## config.mk

```make
export PLATFORM = asap7
export DESIGN_NAME = spi_sensor_poller
export DESIGN_NICKNAME = d
export VERILOG_FILES = /design/src/rtl/spi_pkg.sv /design/src/rtl/spi_clk_div.sv /design/src/rtl/spi_sensor_poller.sv
export SDC_FILE = /design/constraint.sdc
export NUM_CORES = 1
export LEC_CHECK = 0
export ABC_AREA = 1
export BUFFER_PORTS_ARGS = -buffer_cell BUFx2_ASAP7_75t_R
export CORE_MARGIN = 1.5
export CORE_UTILIZATION = 66
export CORNER = BC
export DETAILED_ROUTE_END_ITERATION = 7
export PLACE_DENSITY = 0.95
export SLEW_MARGIN = 20
export SYNTH_ARGS = -nofsm -noshare
export SYNTH_HDL_FRONTEND = slang
export SYNTH_SLANG_ARGS = --single-unit
```

## constraint.sdc

```tcl
# times in ps, capacitances in fF
create_clock -name clock -period 565 [get_ports clock]
set_input_delay 28.25 -clock clock [delete_from_list [all_inputs] [get_ports clock]]
set_output_delay 28.25 -clock clock [all_outputs]
set_load 0.5 [all_outputs]
```

## src/rtl/spi_pkg.sv

```systemverilog
// Shared definitions for the SPI sensor poller.
//   spi_state_e       : transaction FSM states (IDLE -> SETUP -> SHIFT -> HOLD -> GUARD)
//   ADXL_*            : ADXL362 command bytes and register addresses
//   spi_nbits()       : total bits shifted per burst (command + address + axis data)
//   spi_cs_low_cycles : system clocks chip select is held low for one burst
package spi_pkg;

  typedef enum logic [2:0] {
    ST_IDLE,
    ST_SETUP,
    ST_SHIFT,
    ST_HOLD,
    ST_GUARD
  } spi_state_e;

  localparam logic [7:0] ADXL_READ_CMD  = 8'h0B;
  localparam logic [7:0] ADXL_WRITE_CMD = 8'h0A;
  localparam logic [7:0] ADXL_XDATA_L   = 8'h0E;
  localparam logic [7:0] ADXL_POWER_CTL = 8'h2D;

  function automatic int spi_nbits(input int num_axes, input int axis_bits);
    return 16 + num_axes * axis_bits;
  endfunction

  function automatic int spi_cs_low_cycles(input int clk_div, input int nbits);
    return clk_div * (2 + 2 * nbits);
  endfunction

endpackage

```

## src/rtl/spi_clk_div.sv

```systemverilog
// SCLK generator running on the system clock.
//   clock, reset : system clock, async active-high reset
//   en           : counter runs while high; held cleared otherwise
//   run_sclk     : when high, sclk toggles every half period; when low sclk stays 0
//   half_tick    : last cycle of each CLK_DIV-cycle half period
//   rise_tick    : cycle at whose end sclk goes high
//   fall_tick    : cycle at whose end sclk goes low
//   sclk         : registered SPI clock, mode 0 (idles low)
module spi_clk_div #(
  parameter int CLK_DIV = 12
) (
  input  logic clock,
  input  logic reset,
  input  logic en,
  input  logic run_sclk,
  output logic half_tick,
  output logic rise_tick,
  output logic fall_tick,
  output logic sclk
);

  localparam int CW = (CLK_DIV > 1) ? $clog2(CLK_DIV) : 1;

  logic [CW-1:0] cnt;
  logic          phase;

  assign half_tick = en && (cnt == CW'(CLK_DIV - 1));
  assign rise_tick = half_tick && run_sclk && !phase;
  assign fall_tick = half_tick && run_sclk && phase;
  assign sclk      = phase;

  always_ff @(posedge clock or posedge reset) begin
    if (reset) begin
      cnt   <= '0;
      phase <= 1'b0;
    end else if (!en) begin
      cnt   <= '0;
      phase <= 1'b0;
    end else if (half_tick) begin
      cnt <= '0;
      if (run_sclk) phase <= ~phase;
    end else begin
      cnt <= cnt + 1'b1;
    end
  end

endmodule

```

## src/rtl/spi_sensor_poller.sv

```systemverilog
// Autonomous SPI master that burst-reads NUM_AXES axes from an ADXL362-class
// sensor and publishes an atomic snapshot.
//   clock, reset      : system clock, async active-high reset
//   enable            : periodic triggering every SAMPLE_PERIOD clocks
//   sample_req        : single-cycle on-demand trigger
//   clear_overrun     : clears the sticky overrun flag
//   miso/sclk/mosi/cs_n : SPI mode 0 bus
//   busy              : transaction in progress (SETUP through GUARD)
//   sample_valid      : one-cycle pulse when the snapshot updates
//   axis_sel/axis_data: combinational snapshot read port (0 for unused indices)
//   packed_out        : top OUT_BITS of each axis, axis 0 in the top field
//   overrun           : sticky, a trigger was dropped because busy was high
module spi_sensor_poller
  import spi_pkg::*;
#(
  parameter int          CLK_DIV       = 12,
  parameter int          NUM_AXES      = 3,
  parameter int          AXIS_BITS     = 16,
  parameter int          OUT_BITS      = 5,
  parameter int          SAMPLE_PERIOD = 100000,
  parameter logic [7:0]  READ_CMD      = ADXL_READ_CMD,
  parameter logic [7:0]  START_ADDR    = ADXL_XDATA_L
) (
  input  logic                         clock,
  input  logic                         reset,
  input  logic                         enable,
  input  logic                         sample_req,
  input  logic                         clear_overrun,
  input  logic                         miso,
  output logic                         sclk,
  output logic                         mosi,
  output logic                         cs_n,
  output logic                         busy,
  output logic                         sample_valid,
  input  logic [2:0]                   axis_sel,
  output logic [AXIS_BITS-1:0]         axis_data,
  output logic [NUM_AXES*OUT_BITS-1:0] packed_out,
  output logic                         overrun
);

  localparam int NBITS      = spi_nbits(NUM_AXES, AXIS_BITS);
  localparam int DATA_BITS  = NUM_AXES * AXIS_BITS;
  localparam int AXIS_BYTES = AXIS_BITS / 8;
  localparam int BCW        = $clog2(NBITS);
  localparam int PCW        = (SAMPLE_PERIOD > 1) ? $clog2(SAMPLE_PERIOD) : 1;

  spi_state_e state, state_nxt;

  logic                 div_en, run_sclk;
  logic                 half_tick, rise_tick, fall_tick;
  logic [PCW-1:0]       per_cnt;
  logic                 per_trig, trigger;
  logic [BCW-1:0]       bit_cnt;
  logic [15:0]          tx_sr;
  logic [DATA_BITS-1:0] rx_sr;
  logic [AXIS_BITS-1:0] rx_axes [NUM_AXES];
  logic [AXIS_BITS-1:0] snap    [NUM_AXES];

  spi_clk_div #(.CLK_DIV(CLK_DIV)) u_clk_div (
    .clock     (clock),
    .reset     (reset),
    .en        (div_en),
    .run_sclk  (run_sclk),
    .half_tick (half_tick),
    .rise_tick (rise_tick),
    .fall_tick (fall_tick),
    .sclk      (sclk)
  );

  // Trigger generation: periodic counter plus on-demand request, merged.
  assign per_trig = enable && (per_cnt == PCW'(SAMPLE_PERIOD - 1));
  assign trigger  = sample_req || per_trig;

  always_ff @(posedge clock or posedge reset) begin
    if (reset) begin
      per_cnt <= '0;
    end else if (!enable || per_trig) begin
      per_cnt <= '0;
    end else begin
      per_cnt <= per_cnt + 1'b1;
    end
  end

  // A drop while busy sets the flag even if clear_overrun is asserted too.
  always_ff @(posedge clock or posedge reset) begin
    if (reset) begin
      overrun <= 1'b0;
    end else if (trigger && busy) begin
      overrun <= 1'b1;
    end else if (clear_overrun) begin
      overrun <= 1'b0;
    end
  end

  // Transaction FSM.
  always_ff @(posedge clock or posedge reset) begin
    if (reset) state <= ST_IDLE;
    else       state <= state_nxt;
  end

  always_comb begin
    state_nxt = state;
    cs_n      = 1'b1;
    busy      = 1'b0;
    div_en    = 1'b0;
    run_sclk  = 1'b0;
    unique case (state)
      ST_IDLE: begin
        if (trigger) state_nxt = ST_SETUP;
      end
      ST_SETUP: begin
        cs_n   = 1'b0;
        busy   = 1'b1;
        div_en = 1'b1;
        if (half_tick) state_nxt = ST_SHIFT;
      end
      ST_SHIFT: begin
        cs_n     = 1'b0;
        busy     = 1'b1;
        div_en   = 1'b1;
        run_sclk = 1'b1;
        if (fall_tick && (bit_cnt == BCW'(NBITS - 1))) state_nxt = ST_HOLD;
      end
      ST_HOLD: begin
        cs_n   = 1'b0;
        busy   = 1'b1;
        div_en = 1'b1;
        if (half_tick) state_nxt = ST_GUARD;
      end
      ST_GUARD: begin
        busy   = 1'b1;
        div_en = 1'b1;
        if (half_tick) state_nxt = ST_IDLE;
      end
      default: state_nxt = ST_IDLE;
    endcase
  end

  // Shift datapath: mosi moves on sclk fall, miso is captured on sclk rise.
  always_ff @(posedge clock or posedge reset) begin
    if (reset) begin
      bit_cnt <= '0;
      tx_sr   <= '0;
    end else begin
      if (state == ST_IDLE && trigger) begin
        tx_sr <= {READ_CMD, START_ADDR};
      end else if (fall_tick) begin
        tx_sr <= {tx_sr[14:0], 1'b0};
      end
      if (fall_tick) begin
        bit_cnt <= (bit_cnt == BCW'(NBITS - 1)) ? '0 : bit_cnt + 1'b1;
      end
    end
  end

  assign mosi = tx_sr[15];

  // Command and address bits fall off the top; only axis data remains.
  always_ff @(posedge clock) begin
    if (rise_tick) rx_sr <= {rx_sr[DATA_BITS-2:0], miso};
  end

  // Byte i of the burst sits at the i-th byte from the top of rx_sr; each
  // axis is little-endian, lowest-addressed byte least significant.
  always_comb begin
    for (int k = 0; k < NUM_AXES; k++) begin
      rx_axes[k] = '0;
      for (int j = 0; j < AXIS_BYTES; j++) begin
        rx_axes[k][j*8 +: 8] =
          rx_sr[(NUM_AXES*AXIS_BYTES - 1 - (k*AXIS_BYTES + j))*8 +: 8];
      end
    end
  end

  // Snapshot commit: only on the HOLD -> GUARD edge so readers never see a
  // partially received burst.
  always_ff @(posedge clock or posedge reset) begin
    if (reset) begin
      sample_valid <= 1'b0;
      for (int k = 0; k < NUM_AXES; k++) snap[k] <= '0;
    end else begin
      sample_valid <= (state == ST_HOLD) && half_tick;
      if ((state == ST_HOLD) && half_tick) snap <= rx_axes;
    end
  end

  // Read ports.
  always_comb begin
    axis_data = '0;
    for (int k = 0; k < NUM_AXES; k++) begin
      if (int'(axis_sel) == k) axis_data = snap[k];
    end
  end

  always_comb begin
    packed_out = '0;
    for (int k = 0; k < NUM_AXES; k++) begin
      packed_out[(NUM_AXES-1-k)*OUT_BITS +: OUT_BITS] = snap[k][AXIS_BITS-1 -: OUT_BITS];
    end
  end

endmodule

```

==> results.md, run 1 <==
- The gate count after technology mapping is 730.
- After routing, the total negative slack on setup checks comes to 0 ps.
- The critical path class is flip-flop to flip-flop.
- The via density per instance is 6.61.
- Routability-driven placement finished with a final weighted congestion of 0.541.
- The final-report hold violation count is 0.
- Summed over all nets, the switching power comes to 428 uW.
- In the final routing, the length of wire on M2 measures 581 um.
- The die is 15.3 um tall.
- The share of synthesized area in the top cell type comes to 0.365.
- The flop-to-flop setup slack is 251 ps.
- For this block, the initial DRC count from the detailed router was 200.
- The detailed-router iteration count before antenna repair is 4.
- The element type at the critical path start is a flip-flop.
- The worst slew margin relative to its limit is 0.497.
- The width of the chip is 15.3 um.
- The routed wirelength normalized by instance count is 1.72 um.
- The DRC violation count after routing is 0.
- The initial standard-cell utilization of the core is 0.669.
- For the worst setup path, the data arrival time is 373 ps.
- The post-layout worst setup margin is 251 ps.
- The unique cell type count in the Yosys netlist is 33.
- The tree is rooted in a BUFx4_ASAP7_75t_R.
- Setup repair after global routing left no endpoint under its margin.
- The I/O pin total is 46.
- The count of synthesis-stage warnings from yosys is 1.
- Of the total power, the share spent switching nets is 0.324.
- After synthesis the netlist holds a flip-flop and latch count of 144.
- The share of layout cells above drive strength 1 is 0.150.
- The async set-reset flop share out of synthesis is 0.667.
- The slew at the pin closest to its max-slew limit is 161 ps.
- VDD sags by at most 3820 uV.
- Of the total power, the clock network draws 0.288.
- The capturing point of the worst reg2reg path is rx_sr[11].
- After the last flow step, the layout net total stands at 861.
- The maximum fanout along the worst path is 68.
- After clock tree synthesis, the clock-pin slew on the worst setup and hold paths is 11 ps.
- The count of final setup violators is 0.
- The primary flip-flop cell chosen by synthesis mapping is DFFASRHQNx1_ASAP7_75t_R.
- The antenna violation net count after detailed routing is 0.
- Clock skew on the completed layout was measured at 7.78 ps.
- The highest clock rate is 3180 MHz.
- The clock tree from TritonCTS is done.
- The share of total power dissipated in sequential elements is 0.434.
- In the post-synthesis netlist, the biggest area contributors are DFFASRHQNx1_ASAP7_75t_R, DFFHQNx1_ASAP7_75t_R, AO21x1_ASAP7_75t_R.
- The die covers 234 um^2.
- Detailed routing inserted a total of 6,315 vias.
- The mapped netlist covers 99.6 um^2.
- The number of global-route vias before repair was 5,777.
- After detailed routing, the M3 layer carries 854 um of wire.
- The final number of max-transition violations is 0.
- The type of the most critical hold path is input port to flip-flop.
- Internal power comes to 894 uW.
- Clock tree synthesis inserted a total of 17 buffers.
- The worst-case hold path end point is tx_sr[12].
- Of the total power, combinational logic draws 0.278.
- The global-route total usage across every layer is 0.0899.
- The startpoint identified for the worst hold timing path is sample_req.
- Across the run, the number of max-cap violations was 0.
- OpenSTA, run right after detailed placement, puts the worst setup slack at 254 ps.
- The leading cell type in the layout, fill and taps excluded is AO21x1_ASAP7_75t_R.
- The total power divided by cell area is 11,800 nW/um^2.
- The worst register-to-register path has a depth of 7.
- The required time at the worst-slack endpoint is 624 ps.
- The first global-routing pass estimated 2730 um of wire.
- The total of cells resized after clock tree synthesis is 0.
- The fraction of the cycle the final worst path needs is 0.556.
- After clock tree synthesis, the flow added hold-fix buffers numbering 7.
- The static leakage is 0.0575 uW.
- Row generation in the floorplan step produced 45 rows.
- The region available for standard cell placement spans 149 um^2.
- The startpoint identified for the worst register-to-register timing path is u_clk_div.cnt[0].
- In the detailed route, the total length drawn on M4 is 161 um.
- Counting instances, the worst hold path has a depth of 4.
- Compared with the post-synthesis result, the final layout area differs by 12.0%.
- The number of buffers between clock root and the deepest sink is 2.
- Buffers placed on the I/O ports in this run total 45.
- After global routing the overflow that remains totals 0.
- Leaving out fill and tap cells, the most frequent cells in the layout are AO21x1_ASAP7_75t_R, INVx1_ASAP7_75t_R, NOR2x1_ASAP7_75t_R.
- The clock reaches the later pin of the worst-skew pair after 65 ps.
- After synthesis, the mean cell area works out to 0.136 um^2.
- The layout has 662 filler cells.
- The flow ran to the end, and the final reports show no timing, DRC or antenna violations.
- After legalization and detailed placement, the total HPWL measured 1130 um.
- The post-detailed-routing wire length is 1640 um.
- The post-CTS setup repair buffer count is 0.
- For the finished layout, the period the worst path requires is 314 ps.
- The clock net in this run drives a total of 144 sinks.
- The fraction of the yosys area taken by sequential cells is 0.506.
- The antenna diode count is 0.
- In this run the number of H-tree levels came out at 4.
- STA classifies the critical path endpoint as a flip-flop.
- Entering global routing, the biggest net connects 69 pins.
- The library cell occupying the most area in the post-synthesis netlist is DFFASRHQNx1_ASAP7_75t_R.
==> final cells by class <==
type	instances	area, um^2	area share
Multi-Input combinational cell	417	39.8	0.356
Timing Repair Buffer	55	4.04	0.0362
Tie cell	96	4.20	0.0376
Clock buffer	25	4.61	0.0413
Tap cell	90	2.62	0.0235
Sequential cell	144	50.4	0.452
Clock inverter	7	0.554	0.00496
Inverter	121	5.42	0.0486
==> logic make-up (layout without fill, tap and decap cells) <==
kind of cell | count (synthesis) | count (layout) | share of synthesized area
other | 1 | 96 | 0.000439
buffers and inverters | 168 | 208 | 0.0947
XOR/XNOR | 6 | 6 | 0.00966
flip-flops | 144 | 144 | 0.506
AND/OR/NAND/NOR | 238 | 238 | 0.222
AO/OA/AOI/OAI | 173 | 173 | 0.167
==> stage by stage <==
| step | std cells | cell area, um^2 | total power (uW) | utilization | hold slack (ps) |
|---|---|---|---|---|---|
| floorplan | 825 | 104 | 900 | - | 27.6 |
| global placement | 915 | 106 | 935 | 0.711 | 37.0 |
| detailed placement | 915 | 106 | 944 | 0.711 | 36.7 |
| CTS | 954 | 112 | 1320 | 0.749 | 1.72 |
| global route | 955 | 112 | 1360 | 0.749 | 1.05 |
| finish | 955 | 112 | 1320 | 0.749 | 3.77 |
==> synth_stat cells, types with 9 or more instances <==
cell                       n
DFFASRHQNx1_ASAP7_75t_R   96
AO21x1_ASAP7_75t_R       133
INVx1_ASAP7_75t_R        116
NAND2x1_ASAP7_75t_R       54
OAI21x1_ASAP7_75t_R       10
BUFx2_ASAP7_75t_R         30
AND2x2_ASAP7_75t_R        10
BUFx3_ASAP7_75t_R         11
DFFHQNx1_ASAP7_75t_R      48
AOI21x1_ASAP7_75t_R        9
AOI22x1_ASAP7_75t_R       15
AND3x1_ASAP7_75t_R        49
NOR2x1_ASAP7_75t_R       103
==> state kept, by name (all words and copies together) (netlist names) <==
signal / flops
bit_cnt: 6
overrun: 1
packed_out: 15
per_cnt: 17
rx_sr: 48
sample_valid: 1
snap: 33
state: 3
tx_sr: 15
u_clk_div.cnt: 4
u_clk_div.sclk: 1
==> per-layer routing <==
metal  vias up  part of all wire  global-route usage
M7           -                 0                   0
M6           0                 0                   0
M5           0             0.027              0.0261
M4          45             0.098              0.0228
M3         409              0.52               0.185
M2        3433              0.35               0.205
M1        2428                 -                   -
==> worst max-delay path, cell delays in order, from the launching register on <==
cell                     delay (ps)
DFFASRHQNx1_ASAP7_75t_R          52
NOR2x2_ASAP7_75t_R               14
AND3x4_ASAP7_75t_R               40
NAND2x2_ASAP7_75t_R              20
NOR2x2_ASAP7_75t_R               44
BUFx3_ASAP7_75t_R                74
NOR2x1_ASAP7_75t_R               20
AO21x1_ASAP7_75t_R               19
==> power by group through the flow <==
stage | combinational (uW) | sequential (uW) | clock (uW)
floorplan | 325 | 576 | 0
global placement | 354 | 581 | 0
detailed placement | 362 | 583 | 0
CTS | 367 | 574 | 382
global route | 388 | 580 | 395
finish | 367 | 574 | 380
==> how the worst max path moves through the flow <==
stage,slack [ps],endpoint,depth (start not counted),from
floorplan,361,bit_cnt[0],1,reset
global placement,262,rx_sr[45],7,u_clk_div.cnt[0]
detailed placement,254,rx_sr[46],7,u_clk_div.cnt[0]
CTS,259,rx_sr[46],7,u_clk_div.cnt[0]
global route,237,rx_sr[11],7,u_clk_div.cnt[1]
finish,251,rx_sr[11],7,u_clk_div.cnt[0]
Note: power is estimated with default switching activity, not from simulation.
==> inputs of run 2 (changes only) <==
--- a/config.mk
+++ b/config.mk
@@ -8,10 +8,10 @@
 export ABC_AREA = 1
 export BUFFER_PORTS_ARGS = -buffer_cell BUFx2_ASAP7_75t_R
 export CORE_MARGIN = 1.5
-export CORE_UTILIZATION = 66
+export CORE_UTILIZATION = 61
 export CORNER = BC
 export DETAILED_ROUTE_END_ITERATION = 7
-export PLACE_DENSITY = 0.95
+export PLACE_DENSITY = 0.91
 export SLEW_MARGIN = 20
 export SYNTH_ARGS = -nofsm -noshare
 export SYNTH_HDL_FRONTEND = slang
==> constraint.sdc (replaced) <==
# times in ps, capacitances in fF
create_clock -name clock -period 290 [get_ports clock]
set_input_delay 14.5 -clock clock [delete_from_list [all_inputs] [get_ports clock]]
set_output_delay 14.5 -clock clock [all_outputs]
set_load 0.5 [all_outputs]
==> results.md, run 2 (synthesis results as in run 1) <==
- The maximum fanout along the worst path was 96 (was 68).
- The DRC violation count after routing was 0 (unchanged).
- The final global-route overflow total was 0 (unchanged).
- The clock tree from TritonCTS is done (unchanged).
- The number of max-cap violations is 0 (unchanged).
- The hold-fix buffer count after cts came to 17 (was 7).
- The root buffer cell is BUFx4_ASAP7_75t_R (unchanged).
- The number of placed instances with taps included came to 922 (was 915).
- The number of buffers added by the clock tree synthesis step is 17 (unchanged).
- The final weighted congestion in routability-driven placement is 0.555 (was 0.541).
- The flip-flop count of the largest register, all copies and words added is 48 (unchanged).
- The final-report hold violation count was 0 (unchanged).
- The slew at the pin closest to its max-slew limit was 143 ps (was 161 ps).
- The clock slew seen by the registers of the worst setup and hold paths is 13 ps (was 11 ps).
- The number of buffers between clock root and the deepest sink is 2 (unchanged).
- The total of cells resized after clock tree synthesis is 0 (unchanged).
- The total power of the final layout is 2640 uW (was 1320 uW).
- The via density per instance is 6.58 (was 6.61).
- The antenna diode count is 0 (unchanged).
- The instance area at placement is 106 um^2 (about the same).
- The HPWL reported at the end of detailed placement came to 1100 um (was 1130 um).
- The count of nets after finishing is 875 (was 861).
- The antenna violation net count after detailed routing was 0 (unchanged).
- The largest stage delay on the critical path came to 53 ps (was 74 ps).
- The width of the chip is 15.8 um (was 15.3 um).
- The worst slew margin relative to its limit is 0.553 (was 0.497).
- The placeable core region was 158 um^2 (was 149 um^2).
- The leading cell type in the layout, fill and taps excluded is AO21x1_ASAP7_75t_R (unchanged).
- The detailed-router iteration count before antenna repair is 3 (was 4).
- The highest clock rate was 3890 MHz (was 3180 MHz).
- The arrival time at the worst endpoint was 315 ps (was 373 ps).
- The worst setup skew after layout is 6.75 ps (was 7.78 ps).
- The largest register by flop count is rx_sr (unchanged).
- The element type at the critical path start was a flip-flop (unchanged).
- The post-CTS setup repair buffer count is 0 (unchanged).
- The number of violations reported at the end of detailed-routing iteration 0 is 212 (was 200).
- The area growth from synthesis to layout is 13.7% (was 12.0%).
- Result of the run: finished clean (unchanged).
- The initial standard-cell utilization of the core came to 0.629 (was 0.669).
- Top library cells by usage in the layout, fill and taps aside: AO21x1_ASAP7_75t_R, INVx1_ASAP7_75t_R, NOR2x1_ASAP7_75t_R (unchanged).
- The post-detailed-routing wire length is 1650 um (was 1640 um).
- The number of sinks on the clock net is 144 (unchanged).
- Cells traversed along the worst timing path: NOR2x2 > AND3x4 > NAND2x2 > NOR2x2 > BUFx6f > NOR2x1 > AO21x1 (was NOR2x2 > AND3x4 > NAND2x2 > NOR2x2 > BUFx3 > NOR2x1 > AO21x1).
- The slowest stage cell on the critical path was DFFASRHQNx1_ASAP7_75t_R (was BUFx3_ASAP7_75t_R).
- The global-route wire length before repair is 2730 um (unchanged).
- The routed wirelength normalized by instance count is 1.70 um (was 1.72 um).
- The final core area utilization is 0.716 (was 0.749).
- The number of global-route vias before repair came to 5,783 (was 5,777).
- The clock network latency to the later pin of the worst-skew pair is 65 ps (about the same).
- The die outline area is 249 um^2 (was 234 um^2).
- The number of standard-cell rows in the floorplan is 46 (was 45).
- The cell type with the highest occurrence count on the critical path is NOR2x2_ASAP7_75t_R (unchanged).
- The share of layout cells above drive strength 1 is 0.164 (was 0.150).
- The count of final setup violators is 0 (unchanged).
- The height of the chip is 15.8 um (was 15.3 um).
- The critical path class was flip-flop to flip-flop (unchanged).
- The number of cells in the finished layout apart from fillers was 971 (was 955).
- Registers with the highest flip-flop counts: rx_sr: 48 flops, snap: 33 flops, per_cnt: 17 flops (unchanged).
- The I/O pin total is 46 (unchanged).
- The final instance area is 113 um^2 (was 112 um^2).
- The number of vias after detailed routing is 6,387 (was 6,315).
- The sum of negative setup slack is 0 ps (unchanged).
- Setup repair after global routing missed its margin: false (unchanged).
- The global-route total usage across every layer is 0.0844 (was 0.0899).
- The maximum number of pins on one net before global-route repair is 97 (was 69).
- The clock period minus final worst setup slack is 257 ps (was 314 ps).
- The required time at the worst-slack endpoint is 348 ps (was 624 ps).
- The total power divided by cell area is 23,300 nW/um^2 (was 11,800 nW/um^2).
- The endpoint type of the worst setup path is a flip-flop (unchanged).
- The type of the most critical hold path is input port to flip-flop (unchanged).
- The peak supply drop was 6890 uV (was 3820 uV).
- The static leakage is 0.0590 uW (was 0.0575 uW).
- The fraction of the cycle the final worst path needs is 0.887 (was 0.556).
- The number of H-tree levels is 4 (unchanged).
- The count of buffers inserted at the top-level ports is 45 (unchanged).
- The final number of max-transition violations is 0 (unchanged).
[run 2: cell type report]
cell class                 count  area, um^2
clock inverter                 8       0.787
tie                           96        4.20
multi-input combinational    417        39.8
clock buffer                  24        4.83
inverter                     121        5.42
fill                         744        45.0
timing repair buffer          69        5.25
sequential                   144        50.4
tap                           92        2.68
[run 2: metal layers]
metal	wire [um]	up-vias	GRT usage	share of wire
M7	0	-	0	0
M2	589	3493	0.191	0.36
M6	0	0	0	0
M3	851	389	0.174	0.52
M1	-	2456	-	-
M5	37	0	0.0226	0.022
M4	175	49	0.0244	0.11
[run 2: report_power, final]
part	leakage [uW]	switching, uW	total (uW)	internal [uW]
Combinational	0.0379	381	718	337
Clock	0.00521	315	800	485
Sequential	0.0160	154	1120	966
Total	0.0590	850	2640	1790
[run 2: path summary, 6_finish.rpt]
path	start	to	slack [ps]	cells after the start
worst max-delay path	u_clk_div.cnt[0]	rx_sr[2]	33	7
min in group asynchronous	reset	per_cnt[10]	5	6
worst max register to register	u_clk_div.cnt[0]	rx_sr[2]	33	7
worst min-delay path	sample_req	state[2]	2	7
max in group asynchronous	reset	state[1]	242	6
worst min register to register	rx_sr[47]	snap[39]	35	1
[run 2: stage by stage]
stage	hold slack, ps	setup slack (ps)
final	2.36	32.7
after detailed placement	32.5	46.2
after CTS	3.20	36.2
after global placement	32.3	53.0
after global routing	1.46	23.8
after floorplan	13.8	98.7
[run 2: critical path: cells and delay by family, from the launching register on]
kind                   cells  cell delay (ps)
flip-flops                 1               53
buffers and inverters      1               44
AND/OR/NAND/NOR            5              106
AO/OA/AOI/OAI              1               19
==> inputs of run 3 (changes only) <==
--- a/config.mk
+++ b/config.mk
@@ -12,6 +12,7 @@
 export CORNER = BC
 export DETAILED_ROUTE_END_ITERATION = 7
 export PLACE_DENSITY = 0.91
+export REMOVE_ABC_BUFFERS = 1
 export SLEW_MARGIN = 20
 export SYNTH_ARGS = -nofsm -noshare
 export SYNTH_HDL_FRONTEND = slang
==> results.md, run 3 (synthesis results as in run 1) <==
- The share of layout cells above drive strength 1 came to 0.168 (was 0.164).
- The slowest stage cell on the critical path is DFFASRHQNx1_ASAP7_75t_R (unchanged).
- The worst setup skew after layout is 3.47 ps (was 6.75 ps).
- The number of violations reported at the end of detailed-routing iteration 0 was 159 (was 212).
- The height of the chip is 15.8 um (unchanged).
- The wire length on M4 is 175 um (unchanged).
- The area growth from synthesis to layout is 14.1% (was 13.7%).
- The die outline area came to 249 um^2 (unchanged).
- The count of nets after finishing was 879 (was 875).
- The global routing usage on M3 is 0.168 (was 0.174).
- The maximum number of pins on one net before global-route repair is 38 (was 97).
- The final weighted congestion in routability-driven placement was 0.543 (was 0.555).
- Result of the run: finished clean (unchanged).
- The peak supply drop came to 7260 uV (was 6890 uV).
- The number of buffers added by the clock tree synthesis step is 17 (unchanged).
- The total routed wire length on the M2 layer is 615 um (was 589 um).
- The routed wirelength normalized by instance count is 1.69 um (was 1.70 um).
- The category of cells accounting for the largest share of critical-path delay is flip-flops (was simple AND/OR/NAND/NOR gates).
- The number of global-route vias before repair is 5,820 (was 5,783).
- The capturing point of the worst reg2reg path was bit_cnt[3] (was rx_sr[2]).
- The startpoint of the most critical register-to-register path is u_clk_div.cnt[0] (unchanged).
- The number of max-cap violations is 0 (unchanged).
- The endpoint type of the worst setup path is an output port (was flip-flop).
- The arrival time at the worst endpoint is 223 ps (was 315 ps).
- Registers with the highest flip-flop counts: rx_sr: 48 flops, snap: 33 flops, per_cnt: 17 flops (unchanged).
- The power share of the clock group came to 0.305 (was 0.303).
- The slew at the pin closest to its max-slew limit is 148 ps (was 143 ps).
- The post-layout worst setup margin is 52.3 ps (was 32.7 ps).
- The final number of max-transition violations is 0 (unchanged).
- The number of sinks on the clock net is 144 (unchanged).
- The final global-route overflow total was 0 (unchanged).
- The final-report hold violation count came to 0 (unchanged).
- The total power of the final layout came to 2640 uW (about the same).
- The fraction of M4 tracks used by global routing was 0.0226 (was 0.0244).
- The element type at the critical path start is a flip-flop (unchanged).
- The number of standard-cell rows in the floorplan is 46 (unchanged).
- The count of buffers inserted at the top-level ports is 45 (unchanged).
- The global-route wire length before repair is 2770 um (was 2730 um).
- The clock network latency to the later pin of the worst-skew pair came to 61 ps (was 65 ps).
- The filler cell count in the final layout is 726 (was 744).
- The total power divided by cell area was 23,300 nW/um^2 (about the same).
- The sequential cell fraction of total power is 0.423 (was 0.424).
- The highest clock rate came to 4210 MHz (was 3890 MHz).
- The worst slew margin relative to its limit is 0.538 (was 0.553).
- The number of H-tree levels is 4 (unchanged).
- The internal cell power is 1820 uW (was 1790 uW).
- The flip-flop count of the largest register, all copies and words added was 48 (unchanged).
- The count of final setup violators is 0 (unchanged).
- The clock slew seen by the registers of the worst setup and hold paths is 11 ps (was 13 ps).
- The leading cell type in the layout, fill and taps excluded is AO21x1_ASAP7_75t_R (unchanged).
- The I/O pin total is 46 (unchanged).
- The placeable core region is 158 um^2 (unchanged).
- The combined area of the multi-input logic cells is 39.8 um^2 (unchanged).
- The number of vias after detailed routing is 6,357 (was 6,387).
- The flop-to-flop setup slack was 54 ps (was 33 ps).
- The sum of negative setup slack is 0 ps (unchanged).
- The HPWL reported at the end of detailed placement is 1130 um (was 1100 um).
- The DRC violation count after routing was 0 (unchanged).
- The antenna diode count is 0 (unchanged).
- The detailed-router iteration count before antenna repair was 4 (was 3).
- The detailed-routed wire length on M3 came to 804 um (was 851 um).
- The buffering stage count on the worst path with inverters included is 3 (was 1).
- The root buffer cell is BUFx4_ASAP7_75t_R (unchanged).
- The busiest metal layer after global routing is M2 (unchanged).
- The largest stage delay on the critical path is 54 ps (was 53 ps).
- The reported net switching power is 828 uW (was 850 uW).
- The clock period minus final worst setup slack is 238 ps (was 257 ps).
- The number of buffers between clock root and the deepest sink was 2 (unchanged).
- Cells traversed along the worst timing path: NAND2x2 > INVx1 > AO21x1 > INVx1 > AO21x1 > BUFx2 (was NOR2x2 > AND3x4 > NAND2x2 > NOR2x2 > BUFx6f > NOR2x1 > AO21x1).
- The required time at the worst-slack endpoint is 276 ps (was 348 ps).
- The via density per instance is 6.52 (was 6.58).
- The fraction of the cycle the final worst path needs is 0.820 (was 0.887).
- The initial standard-cell utilization of the core was 0.629 (unchanged).
- The largest register by flop count is rx_sr (unchanged).
- The M2 track utilization from global routing is 0.202 (was 0.191).
- The final core area utilization came to 0.718 (was 0.716).
- The depth of the worst register-to-register path is 7 (unchanged).
- The capturing instance or port of the critical path is busy (was rx_sr[2]).
- The type of the most critical hold path is input port to async pin (was input port to flip-flop).
- The width of the chip is 15.8 um (unchanged).
- The static leakage is 0.0595 uW (was 0.0590 uW).
- The switching portion of total power is 0.313 (was 0.322).
- The register cell area after layout came to 50.4 um^2 (unchanged).
- Top library cells by usage in the layout, fill and taps aside: AO21x1_ASAP7_75t_R, INVx1_ASAP7_75t_R, NOR2x1_ASAP7_75t_R (unchanged).
- The critical path launch point is state[0] (was u_clk_div.cnt[0]).
- The global-route total usage across every layer was 0.0849 (was 0.0844).
- The total of cells resized after clock tree synthesis is 0 (unchanged).
- The minimum hold slack is 0.0984 ps (was 2.36 ps).
- Setup repair after global routing missed its margin: false (unchanged).
- The post-detailed-routing wire length is 1650 um (about the same).
- The total stage count of the critical path is 6 (was 7).
- The antenna violation net count after detailed routing is 0 (unchanged).
- The combinational fraction of design power was 0.273 (was 0.272).
- The worst setup slack after placement is 56.9 ps (was 46.2 ps).
- The clock tree from TritonCTS was done (unchanged).
- The maximum fanout along the worst path came to 7 (was 96).
- The critical path class is flip-flop to output port (was flip-flop to flip-flop).
run 3: layout make-up:
| cell class | count | area share |
|---|---|---|
| clock inverter | 5 | 0.00359 |
| timing repair buffer | 73 | 0.0489 |
| multi-input combinational | 417 | 0.350 |
| tap | 92 | 0.0236 |
| tie | 96 | 0.0369 |
| inverter | 121 | 0.0477 |
| clock buffer | 27 | 0.0465 |
| sequential | 144 | 0.443 |
run 3: power groups by stage:
stage	clock network, uW	registers [uW]	logic (uW)
4_1_cts	810	1120	722
3_5_place_dp	0	1140	708
3_3_place_gp	0	1130	698
6_report	805	1120	721
5_1_grt	834	1130	762
2_1_floorplan	0	1120	584
run 3: tightest hold or removal path, stage by stage:
cell	delay, ps
BUFx2_ASAP7_75t_R	10
BUFx2_ASAP7_75t_R	12
BUFx2_ASAP7_75t_R	13
INVx2_ASAP7_75t_R	38
run 3: per-stage QoR:
stage          instance area, um^2  std cells
6_report                       114        975
4_1_cts                        114        975
3_3_place_gp                   107        927
2_1_floorplan                 99.8        778
5_1_grt                        114        975
3_5_place_dp                   107        927
run 3: worst min-delay path by stage:
stage / to / startpoint / depth (start not counted) / slack, ps
2_1_floorplan: per_cnt[3] / enable / 1 / 14
3_3_place_gp: rx_sr[0] / miso / 2 / 30
3_5_place_dp: rx_sr[0] / miso / 2 / 30
4_1_cts: packed_out[4] / reset / 4 / 1
5_1_grt: packed_out[4] / reset / 4 / 0.5
6_report: packed_out[4] / reset / 4 / 0.1
run 3: layer usage:
metal / up-vias / share of wire
M1: 2464 / -
M2: 3456 / 0.37
M3: 385 / 0.49
M4: 48 / 0.11
M5: 4 / 0.027
M6: 0 / 0.0043
M7: - / 0
run 3: what timing repair did:
item	4_1_cts	5_1_grt
hold endpoints to repair	64	0
setup buffers	0	0
hold buffers	16	0
